File: src/rtl/cjb_alu_ctrl_v_pkg.sv
// Shared encodings for the ALU sequencer: unit selects, FSM states, flag
// bit positions and the captured request record.
package cjb_alu_ctrl_v_pkg;

  // ALU unit-select encodings (upper half of Op)
  localparam logic [1:0] UNIT_CONST = 2'b00;
  localparam logic [1:0] UNIT_LOGIC = 2'b01;
  localparam logic [1:0] UNIT_ARITH = 2'b10;
  localparam logic [1:0] UNIT_SHIFT = 2'b11;

  // Sequencer FSM states
  localparam logic [1:0] ST_IDLE = 2'b00;
  localparam logic [1:0] ST_EXEC = 2'b01;
  localparam logic [1:0] ST_WB   = 2'b10;

  // Bit positions inside a CNVZ nibble
  localparam int FLAG_C = 3;
  localparam int FLAG_N = 2;
  localparam int FLAG_V = 1;
  localparam int FLAG_Z = 0;

  // Request fields sampled from the winning requester on accept
  typedef struct packed {
    logic [1:0] unit_sel;
    logic [1:0] func_sel;
    logic [7:0] a;
    logic [7:0] b;
    logic       set_flags;
  } alu_req_t;

endpackage

File: src/rtl/cjb_alu_ctrl_v_arbiter.sv
// Two-way combinational arbiter. Round-robin favours the requester that
// did not win last; fixed mode always favours requester 0.
module cjb_rr_arbiter2_v (
  input  logic Valid0,
  input  logic Valid1,
  input  logic Last_Grant,
  input  logic RR_EN,
  output logic Grant0,
  output logic Grant1
);

  // Req0 wins when alone, in fixed mode, or when Req1 had the last grant
  always_comb begin
    Grant0 = Valid0 & (~Valid1 | ~RR_EN | Last_Grant);
    Grant1 = Valid1 & ~Grant0;
  end

endmodule

File: src/rtl/cjb_alu_ctrl_v.sv
// Two-requester sequencer for the shared 8-bit ALU. Accepts one operation
// per visit to IDLE/WB, drives registered ALU selects/operands during EXEC,
// then captures result and (optionally) flags at the end of EXEC.
module cjb_alu_ctrl_v
  import cjb_alu_ctrl_v_pkg::*;
#(
  parameter logic RR_EN = 1'b1
) (
  input  logic       Clock,
  input  logic       Reset,
  input  logic       Req0_Valid,
  input  logic [3:0] Req0_Op,
  input  logic [7:0] Req0_A,
  input  logic [7:0] Req0_B,
  input  logic       Req0_SetFlags,
  output logic       Req0_Ready,
  input  logic       Req1_Valid,
  input  logic [3:0] Req1_Op,
  input  logic [7:0] Req1_A,
  input  logic [7:0] Req1_B,
  input  logic       Req1_SetFlags,
  output logic       Req1_Ready,
  output logic [1:0] ALU_Unit_Sel,
  output logic [1:0] ALU_Func_Sel,
  output logic [7:0] ALU_A,
  output logic [7:0] ALU_B,
  input  logic [7:0] ALU_Result,
  input  logic [3:0] ALU_CNVZ,
  output logic [7:0] Result,
  output logic       Result_Src,
  output logic       Done,
  output logic [3:0] CNVZ,
  output logic       Busy
);

  logic [1:0] state;
  logic       last_grant;
  logic       lat_id;
  logic       lat_sf;
  logic       grant0, grant1;
  logic       can_accept;
  logic       accept;
  alu_req_t   win;

  cjb_rr_arbiter2_v u_arb (
    .Valid0     (Req0_Valid),
    .Valid1     (Req1_Valid),
    .Last_Grant (last_grant),
    .RR_EN      (RR_EN),
    .Grant0     (grant0),
    .Grant1     (grant1)
  );

  // Ready only to the winner, only in IDLE/WB, and never while in reset
  always_comb begin
    can_accept = ~Reset & ((state == ST_IDLE) | (state == ST_WB));
    Req0_Ready = can_accept & grant0;
    Req1_Ready = can_accept & grant1;
    accept     = (Req0_Valid & Req0_Ready) | (Req1_Valid & Req1_Ready);
  end

  // Select the winning requester's fields for loading into the ALU registers
  always_comb begin
    if (grant1)
      win = {Req1_Op, Req1_A, Req1_B, Req1_SetFlags};
    else
      win = {Req0_Op, Req0_A, Req0_B, Req0_SetFlags};
  end

  assign Busy = (state == ST_EXEC);
  assign Done = (state == ST_WB);

  // Sequencer: accept -> EXEC (ALU settles) -> WB (capture visible, Done)
  always_ff @(posedge Clock) begin
    if (Reset) begin
      state        <= ST_IDLE;
      last_grant   <= 1'b1;
      lat_id       <= 1'b0;
      lat_sf       <= 1'b0;
      ALU_Unit_Sel <= UNIT_CONST;
      ALU_Func_Sel <= 2'b00;
      ALU_A        <= 8'h00;
      ALU_B        <= 8'h00;
      Result       <= 8'h00;
      Result_Src   <= 1'b0;
      CNVZ         <= 4'b0000;
    end else begin
      case (state)
        ST_IDLE, ST_WB: begin
          if (accept) begin
            ALU_Unit_Sel <= win.unit_sel;
            ALU_Func_Sel <= win.func_sel;
            ALU_A        <= win.a;
            ALU_B        <= win.b;
            lat_id       <= grant1;
            lat_sf       <= win.set_flags;
            last_grant   <= grant1;
            state        <= ST_EXEC;
          end else begin
            state <= ST_IDLE;
          end
        end
        ST_EXEC: begin
          Result     <= ALU_Result;
          Result_Src <= lat_id;
          if (lat_sf)
            CNVZ <= ALU_CNVZ;
          state <= ST_WB;
        end
        default: state <= ST_IDLE;
      endcase
    end
  end

endmodule

File: config.mk
export PLATFORM = asap7
export DESIGN_NAME = cjb_alu_ctrl_v
export DESIGN_NICKNAME = d
export VERILOG_FILES = /design/src/rtl/cjb_alu_ctrl_v_pkg.sv /design/src/rtl/cjb_alu_ctrl_v_arbiter.sv /design/src/rtl/cjb_alu_ctrl_v.sv
export SDC_FILE = /design/constraint.sdc
export NUM_CORES = 1
export LEC_CHECK = 0
export BUFFER_PORTS_ARGS = -buffer_cell BUFx2_ASAP7_75t_R
export CORE_UTILIZATION = 49
export CORNER = TC
export CTS_CLUSTER_SIZE = 12
export DETAILED_ROUTE_END_ITERATION = 8
export PLACE_DENSITY = 0.85
export SKIP_CTS_REPAIR_TIMING = 1
export SYNTH_ARGS = -nofsm -noshare
export SYNTH_HDL_FRONTEND = slang
export SYNTH_SLANG_ARGS = --single-unit
File: constraint.sdc
# times in ps, capacitances in fF
create_clock -name Clock -period 260 [get_ports Clock]
set_clock_uncertainty 20 [all_clocks]
set_input_delay 52 -clock Clock [delete_from_list [all_inputs] [get_ports Clock]]
set_output_delay 52 -clock Clock [all_outputs]
set_load 0.5 [all_outputs]
==> results of run 1 <==
==> report_power, final <==
group          internal (mW)  leakage, nW  switching, mW
clock network         0.0283        0.554         0.0561
registers              0.190         8.55        0.00931
logic                 0.0638         23.9         0.0448
==> metal layers <==
layer  track usage [%]  routed length, um  vias up
M7                   0                  0        -
M6                   0                  0        0
M5                5.51                 67        0
M4                3.47                 67       69
M3                16.8                292      192
M2                17.3                215     1244
M1                   -                  -      966
==> cell usage in the layout, fill, tap and decap left out, drive strengths merged <==
cell      n
OAI22     1
OA211    55
BUF     121
INV      41
NOR2      3
OAI21     1
OR3      13
AND2      2
OR2       1
AO21     22
AND3      3
DFFHQN   38
AOI21     1
NAND2    24
==> registers in the layout, summed over array words and instances, names as in the netlist <==
name,cells
ALU_A,8
ALU_B,8
Result,8
CNVZ,4
ALU_Func_Sel,2
ALU_Unit_Sel,2
state,2
Result_Src,1
last_grant,1
lat_id,1
lat_sf,1
==> cells by family after synthesis <==
family	after synthesis	share of synthesized area (%)
compound gates	80	31.9
buf+inv	57	12.9
simple gates	46	14.7
flops	38	40.5
==> tightest hold or removal path, stage by stage <==
cell and delay, ps:
BUFx2 17, OR2x2 20, OAI22x1 8
==> cell type report <==
type	instances	area, sq um
clock buffer	6	0.481
clock inverter	1	0.0729
fill	297	17.0
inverter	40	1.81
multi-input combinational	126	13.0
sequential	38	11.1
tap	54	1.57
timing repair buffer	115	8.98
==> per-stage QoR <==
stage / TNS (ps) / util [%]
6_report: -82.5 / 68.6
5_1_grt: -248 / 68.6
4_1_cts: -87.1 / 66.4
3_5_place_dp: 0 / 65.4
3_3_place_gp: 0 / 65.4
2_1_floorplan: 0 / -
==> Yosys cell counts (all sizes together) <==
cell    number  share of area, %
AOI21        1              0.43
BUF         17               6.4
NAND2       24               7.7
OAI21        1              0.43
OA211       55                23
AO21        22               7.0
NOR2         3              0.96
AND3         3              0.96
OAI22        1              0.53
AND2         2              0.64
OR2          1              0.32
DFFHQN      38                41
INV         40               6.5
OR3         13               4.2
==> worst max-delay path by stage <==
stage,from,endpoint,slack (ps),depth (start not counted)
after CTS,state[0]$_SDFF_PP0_,Req0_Ready,-34,4
after detailed placement,Req1_Valid,ALU_A[1]$_SDFFE_PP0P_,16,6
after floorplan,state[0]$_SDFF_PP0_,lat_sf$_SDFFE_PP0P_,34,6
after global placement,Req1_Valid,ALU_A[1]$_SDFFE_PP0P_,18,6
after global routing,state[0]$_SDFF_PP0_,Req0_Ready,-23,4
final,state[0]$_SDFF_PP0_,Req0_Ready,-17,4
==> flow_metrics.env, run 1 <==
export IMPL_critPathSlowestCell="DFFHQNx1"
export IMPL_postRouteAntennaNets=0
export IMPL_p_total_mw=0.393
export IMPL_whs_ps=5.00
export IMPL_maxCapViolations=0
export IMPL_ys_types=18
export IMPL_rsz0062_at_grt="yes"
export IMPL_avgViaCountPerCell=6.50
export IMPL_area_growth_pct=35.3
export IMPL_r2r_start="state[0]$_SDFF_PP0_"
export IMPL_status="finished with violations"
export IMPL_yosys_warnings=1
export IMPL_drt_total_wl_um=642
export IMPL_violations="negative setup slack"
export IMPL_cp_top_family="flip-flops"
export IMPL_whs_path_depth=3
export IMPL_ys_ff_latch=38
export IMPL_cts_tree="done"
export IMPL_port_buffers=94
export IMPL_synth_avg_cell_area_sq_um=0.124
export IMPL_vdd_drop_max_v=0.00309
export IMPL_timing_rr_end="ALU_B[2]$_SDFFE_PP0P_"
export IMPL_ff2ff_setup_slack_ps=-5
export IMPL_antenna_cells=0
export IMPL_place_ws_ps=15.7
export IMPL_path_cells="BUFx6f > AND2x4 > AND3x4 > BUFx6f"
export IMPL_dp_cells=365
export IMPL_critical_path_max_stage_delay_ps=64
export IMPL_dr_pass1_iters=4
export IMPL_core_area_sq_um=53.9
export IMPL_syn_area_sq_um=27.3
export IMPL_place_congestion=0.515
export IMPL_drc=0
export IMPL_relSlewSlack_pct=78.2
export IMPL_cp_common_cell="BUFx6f"
export IMPL_synth_fp_nets=279
export IMPL_cts_path_max_buffers=2
export IMPL_clk_pin_slew_ps=35
export IMPL_crit_type="flop to output pin"
export IMPL_seq_area_frac_synth_pct=40.5
export IMPL_stdcell_count=380
export IMPL_crit_buf_inv=2
export IMPL_max_freq_mhz=3610
export IMPL_finalCritPeriodShare_pct=106
export IMPL_wl_per_cell_um=1.69
export IMPL_die_area_sq_um=89.7
export IMPL_globalRouteOverflowTotal=0
export IMPL_drive_above_1_share_pct=56.7
export IMPL_htree_num_levels=2
export IMPL_grt_start_max_net_pins=36
export IMPL_cts_sinks=38
export IMPL_finalHoldViolations=0
export IMPL_cp_required_ps=188
export IMPL_start_util_pct=50.7
export IMPL_crit_arrival_ps=205
export IMPL_start_kind="flop"
export IMPL_tightest_slew_ps=69.9
export IMPL_slew_viol_final=0
export IMPL_synth_cells=221
export IMPL_drt_iter0_drc=58
export IMPL_boundaryPins=95
export IMPL_final_setup_viol_count=18
export IMPL_grt_pass1_wl_mm=1.00
export IMPL_clk_latency_ps=52
export IMPL_hold_path_class="input port to flop"
export IMPL_cts_root_buf="BUFx2"
export IMPL_placed_area_sq_um=35.3
export IMPL_grt_pass1_vias=2328
export IMPL_numCtsBuffers=5
export IMPL_die_h_um=9.47
export IMPL_reg2reg_depth=7
export IMPL_worstHoldStart="Reset"
export IMPL_p_leak_nw=33.0
export IMPL_period_minus_slack_ps=277
export IMPL_worstSetupEndpointType="output pin"
export IMPL_fp_row_count=27
export IMPL_setup_slack_ps=-16.8
export IMPL_stdcell_area_sq_um=37.0
export IMPL_power_density_nw_per_um2=10600
export IMPL_grt_util_all_layers_pct=8.74
export IMPL_final_nets=384
export IMPL_die_x_um=9.47
export IMPL_via_count=2471
export IMPL_holdPathEnd="lat_id$_SDFFE_PP0P_"
export IMPL_hpwlAfterDp_um=472
export IMPL_critPathMaxFanout=3
Power figures use the tool's default switching activity.
==> run 2: changes to the inputs <==
--- a/config.mk
+++ b/config.mk
@@ -5,12 +5,14 @@
 export SDC_FILE = /design/constraint.sdc
 export NUM_CORES = 1
 export LEC_CHECK = 0
+export ABC_AREA = 1
 export BUFFER_PORTS_ARGS = -buffer_cell BUFx2_ASAP7_75t_R
-export CORE_UTILIZATION = 49
+export CORE_UTILIZATION = 50
 export CORNER = TC
 export CTS_CLUSTER_SIZE = 12
 export DETAILED_ROUTE_END_ITERATION = 8
-export PLACE_DENSITY = 0.85
+export PLACE_DENSITY = 0.84
+export RECOVER_POWER = 25
 export SKIP_CTS_REPAIR_TIMING = 1
 export SYNTH_ARGS = -nofsm -noshare
 export SYNTH_HDL_FRONTEND = slang
==> flow_metrics.env, run 2 <==
export IMPL_synth_common_cells="NAND2x1 (66), INVx1 (41), DFFHQNx1 (38)"
export IMPL_port_buffers=94
export IMPL_antenna_cells=0
export IMPL_dp_cells=420
export IMPL_finalCritPeriodShare_pct=103
export IMPL_critPathMaxFanout=2
export IMPL_vdd_drop_max_v=0.00349
export IMPL_synth_cells=266
export IMPL_status="finished with violations"
export IMPL_grt_pass1_vias=2451
export IMPL_die_h_um=9.96
export IMPL_multi_input_area_sq_um=17.4
export IMPL_routedLengthm2_um=200
export IMPL_cp_required_ps=188
export IMPL_power_density_nw_per_um2=10200
export IMPL_reg_top3="ALU_A (8), ALU_B (8), Result (8)"
export IMPL_synth_avg_cell_area_sq_um=0.119
export IMPL_final_setup_tns_ps=-15.2
export IMPL_placed_area_sq_um=40.4
export IMPL_highest_layer="M5"
export IMPL_seqPwrFrac_pct=45.2
export IMPL_slew_viol_final=0
export IMPL_cts_path_max_buffers=2
export IMPL_globalRouteOverflowTotal=0
export IMPL_p_leak_nw=35.8
export IMPL_yosysMostFrequentCell="NAND2x1"
export IMPL_seqCellArea_sq_um=11.1
export IMPL_grt_start_max_net_pins=23
export IMPL_mostFrequentLayoutCell="BUFx2"
export IMPL_die_x_um=9.96
export IMPL_p_total_mw=0.432
export IMPL_setup_slack_ps=-9.03
export IMPL_rsz0062_at_grt="yes"
export IMPL_yosys_warnings=1
export IMPL_clk_latency_ps=52
export IMPL_period_minus_slack_ps=269
export IMPL_maxCapViolations=0
export IMPL_seq_area_frac_synth_pct=35.0
export IMPL_boundaryPins=95
export IMPL_ys_types=16
export IMPL_layout_common_cells="BUFx2 (101), NAND2x1 (66), INVx1 (39)"
export IMPL_die_area_sq_um=99.1
export IMPL_postRouteAntennaNets=0
export IMPL_max_freq_mhz=3720
export IMPL_wl_per_cell_um=1.37
export IMPL_avgViaCountPerCell=5.48
export IMPL_cts_root_buf="BUFx2"
export IMPL_start_util_pct=51.3
export IMPL_worstSetupEndpointType="output pin"
export IMPL_grt_pass1_wl_um=987
export IMPL_synth_fp_nets=324
export IMPL_cts_sinks=38
export IMPL_stdcell_count=439
export IMPL_synth_top_flop_cell="DFFHQNx1"
export IMPL_intPower_mw=0.301
export IMPL_wl_m4_um=74
export IMPL_violations="negative setup slack"
export IMPL_tightest_slew_ps=56.8
export IMPL_switching_share_pct=30.5
export IMPL_nFillCells=334
export IMPL_final_nets=438
export IMPL_switching_power_mw=0.132
export IMPL_combPwrFrac_pct=31.3
export IMPL_synth_top_area_share_pct=35.0
export IMPL_stdcell_area_sq_um=42.3
export IMPL_htree_num_levels=2
export IMPL_area_growth_pct=33.6
export IMPL_relSlewSlack_pct=82.2
export IMPL_fp_row_count=29
export IMPL_drt_total_wl_um=603
export IMPL_final_setup_viol_count=2
export IMPL_start_kind="flop"
export IMPL_utilization_pct=68.5
export IMPL_crit_arrival_ps=197
export IMPL_place_congestion=0.523
export IMPL_cts_tree="done"
export IMPL_numCtsBuffers=5
export IMPL_synth_async_reset_ratio_pct=0
export IMPL_core_area_sq_um=61.7
export IMPL_ys_ff_latch=38
export IMPL_finalHoldViolations=0
export IMPL_yosys_top_cells_area="DFFHQNx1 (35%), NAND2x1 (18%), NOR2x2 (9.7%)"
export IMPL_hpwlAfterDp_um=495
export IMPL_crit_type="flop to output pin"
export IMPL_grt_util_all_layers_pct=7.67
export IMPL_clkPwrFrac_pct=23.5
export IMPL_route_m3_wl_um=277
export IMPL_yosys_area_top_type="DFFHQNx1"
export IMPL_clk_pin_slew_ps=35
export IMPL_drt_iter0_drc=13
export IMPL_drive_above_1_share_pct=45.9
export IMPL_dr_pass1_iters=3
export IMPL_via_count=2407
export IMPL_hold_path_class="input port to flop"
export IMPL_syn_area_sq_um=31.7
export IMPL_drc=0
-- run 2: stage by stage --
step | setup WS (ps) | hold WS [ps]
floorplan | 18.0 | 29.4
global placement | 12.0 | 47.1
detailed placement | 3.96 | 47.3
CTS | -23.7 | -7.95
global route | -20.3 | 6.43
finish | -9.03 | 9.40
-- run 2: area by class of cell --
class | instances | share of cell area (%)
tap | 58 | 4.00
multi-input combinational | 171 | 41.0
inverter | 44 | 4.72
clock buffer | 8 | 1.79
timing repair buffer | 120 | 22.2
sequential | 38 | 26.2
-- run 2: critical path: stages (launching register included) --
cell	delay, ps
DFFHQNx1	64
INVx2	17
AOI21x1	16
NAND2x1	18
INVx1	12
BUFx3	18
-- run 2: routing by layer --
metal  track usage (%)  vias to the layer above
M1                   -                     1025
M2                14.2                     1170
M3                15.1                      155
M4                4.51                       57
M5                3.80                        0
M6                   0                        0
M7                   0                        -
-- run 2: path summary, 6_finish.rpt --
check	from	endpoint	slack [ps]	cells after the start
worst max register to register	state[0]$_SDFF_PP0_	ALU_A[7]$_SDFFE_PP0P_	9	9
worst min-delay path	Reset	state[1]$_SDFF_PP0_	9	3
worst min register to register	Result[2]$_SDFFE_PP0P_	Result[2]$_SDFFE_PP0P_	46	2
worst max-delay path	last_grant$_SDFFE_PP1P_	Req1_Ready	-9	5
-- run 2: logic make-up (layout without fill, tap and decap cells) --
group | after synthesis | in the layout | synth area share [%]
buf+inv | 57 | 172 | 10.5
flops | 38 | 38 | 35.0
simple gates | 122 | 122 | 37.6
compound gates | 49 | 49 | 16.9
-- run 2: power groups by stage --
stage	Combinational [mW]	Sequential, mW	Clock (mW)
2_1_floorplan	0.0904	0.203	0
3_3_place_gp	0.129	0.203	0
3_5_place_dp	0.131	0.203	0
4_1_cts	0.131	0.196	0.103
5_1_grt	0.142	0.196	0.108
6_report	0.135	0.195	0.102
==> run 3: changes to the inputs <==
--- a/config.mk
+++ b/config.mk
@@ -7,11 +7,11 @@
 export LEC_CHECK = 0
 export ABC_AREA = 1
 export BUFFER_PORTS_ARGS = -buffer_cell BUFx2_ASAP7_75t_R
-export CORE_UTILIZATION = 50
+export CORE_UTILIZATION = 46
 export CORNER = TC
 export CTS_CLUSTER_SIZE = 12
 export DETAILED_ROUTE_END_ITERATION = 8
-export PLACE_DENSITY = 0.84
+export PLACE_DENSITY = 0.82
 export RECOVER_POWER = 25
 export SKIP_CTS_REPAIR_TIMING = 1
 export SYNTH_ARGS = -nofsm -noshare
==> constraint.sdc (replaced) <==
# times in ps, capacitances in fF
create_clock -name Clock -period 230 [get_ports Clock]
set_clock_uncertainty 20 [all_clocks]
set_input_delay 46 -clock Clock [delete_from_list [all_inputs] [get_ports Clock]]
set_output_delay 46 -clock Clock [all_outputs]
set_load 0.5 [all_outputs]
==> flow_metrics.env, run 3 (synthesis gave the netlist of run 2 again) <==
export IMPL_drive_above_1_share_pct=52.3
export IMPL_cts_root_buf="BUFx2"
export IMPL_globalRouteOverflowTotal=0
export IMPL_reg_top3="ALU_A (8), ALU_B (8), Result (8)"
export IMPL_max_freq_mhz=3510
export IMPL_routedLengthm2_um=229
export IMPL_critPathSlowestCell="DFFHQNx1"
export IMPL_grt_pass1_vias=2413
export IMPL_port_buffers=94
export IMPL_crit_buf_inv=4
export IMPL_area_growth_pct=42.1
export IMPL_die_area_sq_um=106
export IMPL_period_minus_slack_ps=285
export IMPL_p_total_mw=0.489
export IMPL_whs_ps=2.38
export IMPL_place_congestion=0.519
export IMPL_vdd_drop_max_v=0.00323
export IMPL_slew_viol_final=0
export IMPL_cts_tree="done"
export IMPL_die_x_um=10.3
export IMPL_clk_latency_ps=53
export IMPL_grt_pass1_wl_mm=1.02
export IMPL_cts_sinks=38
export IMPL_fp_row_count=30
export IMPL_clk_pin_slew_ps=37
export IMPL_boundaryPins=95
export IMPL_die_h_um=10.3
export IMPL_critical_path_max_stage_delay_ps=69
export IMPL_htree_num_levels=2
export IMPL_violations="negative setup slack"
export IMPL_numCtsBuffers=5
export IMPL_critPathMaxFanout=3
export IMPL_cp_top_family="flip-flops"
export IMPL_via_count=2484
export IMPL_maxCapViolations=0
export IMPL_drt_total_wl_um=651
export IMPL_tightest_slew_ps=60.3
export IMPL_finalHoldViolations=0
export IMPL_antenna_cells=0
export IMPL_grt_util_all_layers_pct=7.34
export IMPL_avgViaCountPerCell=5.40
export IMPL_final_setup_viol_count=25
export IMPL_crit_arrival_ps=219
export IMPL_finalCritPeriodShare_pct=124
export IMPL_path_cells="INVx2 > AOI21x1 > BUFx3 > NAND2x2 > INVx1 > BUFx3"
export IMPL_worstSetupEndpointType="output pin"
export IMPL_start_kind="flop"
export IMPL_dp_cells=429
export IMPL_relSlewSlack_pct=81.2
export IMPL_status="finished with violations"
export IMPL_dr_pass1_iters=3
export IMPL_cp_common_cell="BUFx3"
export IMPL_cp_required_ps=164
export IMPL_final_setup_tns_ps=-431
export IMPL_mostFrequentLayoutCell="BUFx2"
export IMPL_p_leak_nw=38.9
export IMPL_drc=0
export IMPL_start_util_pct=47.3
export IMPL_postRouteAntennaNets=0
export IMPL_drt_iter0_drc=24
export IMPL_wl_m4_um=68
export IMPL_power_density_nw_per_um2=10900
export IMPL_hold_path_class="input port to flop"
export IMPL_setup_slack_ps=-55.0
export IMPL_wl_per_cell_um=1.42
export IMPL_layout_common_cells="BUFx2 (110), NAND2x1 (52), DFFHQNx1 (38), INVx1 (38), OAI21x1 (25)"
export IMPL_route_m3_wl_um=315
export IMPL_stdcell_count=460
export IMPL_cts_path_max_buffers=2
export IMPL_crit_type="flop to output pin"
export IMPL_hpwlAfterDp_um=518
export IMPL_final_nets=457
export IMPL_grt_start_max_net_pins=23
export IMPL_rsz0062_at_grt="yes"
export IMPL_core_area_sq_um=66.9
==> run 3: cell count changes in the layout (fill, tap and decap cells not counted), sizes merged <==
cell  delta
INV      +2
BUF     +17
==> run 3: metal layers <==
layer	global-route usage, %	part of all wire [%]	vias up
M1	-	-	1063
M2	14.1	35	1234
M3	14.4	48	139
M4	4.42	10	48
M5	3.08	5.7	0
M6	0	0	0
M7	0	0	-
==> run 3: final cells by class <==
cell class,count,area [sq um]
fillers,385,22.0
multi-input cells,171,18.2
flip-flops and latches,38,11.1
inverters,44,2.01
clock buffers,6,0.481
well taps,60,1.75
repair buffers,139,11.3
clock inverters,2,0.146
==> run 3: tightest hold or removal path, stage by stage <==
cell	delay (ps)
BUFx2	16
NAND2x2	9
NAND2x2	8
NOR2x2	7
NOR2x1	8
==> run 3: where the power goes <==
group	leakage, nW	total (mW)	internal [mW]	switching (mW)
sequential	8.54	0.221	0.216	0.00554
combinational	29.7	0.168	0.0808	0.0872
clock	0.631	0.100	0.0337	0.0664
total	38.9	0.489	0.330	0.159
==> run 3: final timing paths <==
kind / from / to / slack, ps / depth (start not counted)
setup / recovery: last_grant$_SDFFE_PP1P_ / Req1_Ready / -55 / 6
hold / removal: Req0_B[1] / ALU_B[1]$_SDFFE_PP0P_ / 2 / 5
setup reg to reg: last_grant$_SDFFE_PP1P_ / ALU_Unit_Sel[1]$_SDFFE_PP0P_ / -21 / 7
hold reg to reg: Result[4]$_SDFFE_PP0P_ / Result[4]$_SDFFE_PP0P_ / 46 / 2
==> run 3: per-stage QoR <==
| stage | utilization (%) | area, sq um | worst slack, ps |
|---|---|---|---|
| 5_1_grt | 67.2 | 45.0 | -67.9 |
| 6_report | 67.2 | 45.0 | -55.0 |
| 3_3_place_gp | 62.0 | 41.5 | -3.62 |
| 2_1_floorplan | - | 31.7 | -5.48 |
| 4_1_cts | 62.9 | 42.1 | -65.4 |
| 3_5_place_dp | 62.0 | 41.5 | -5.45 |
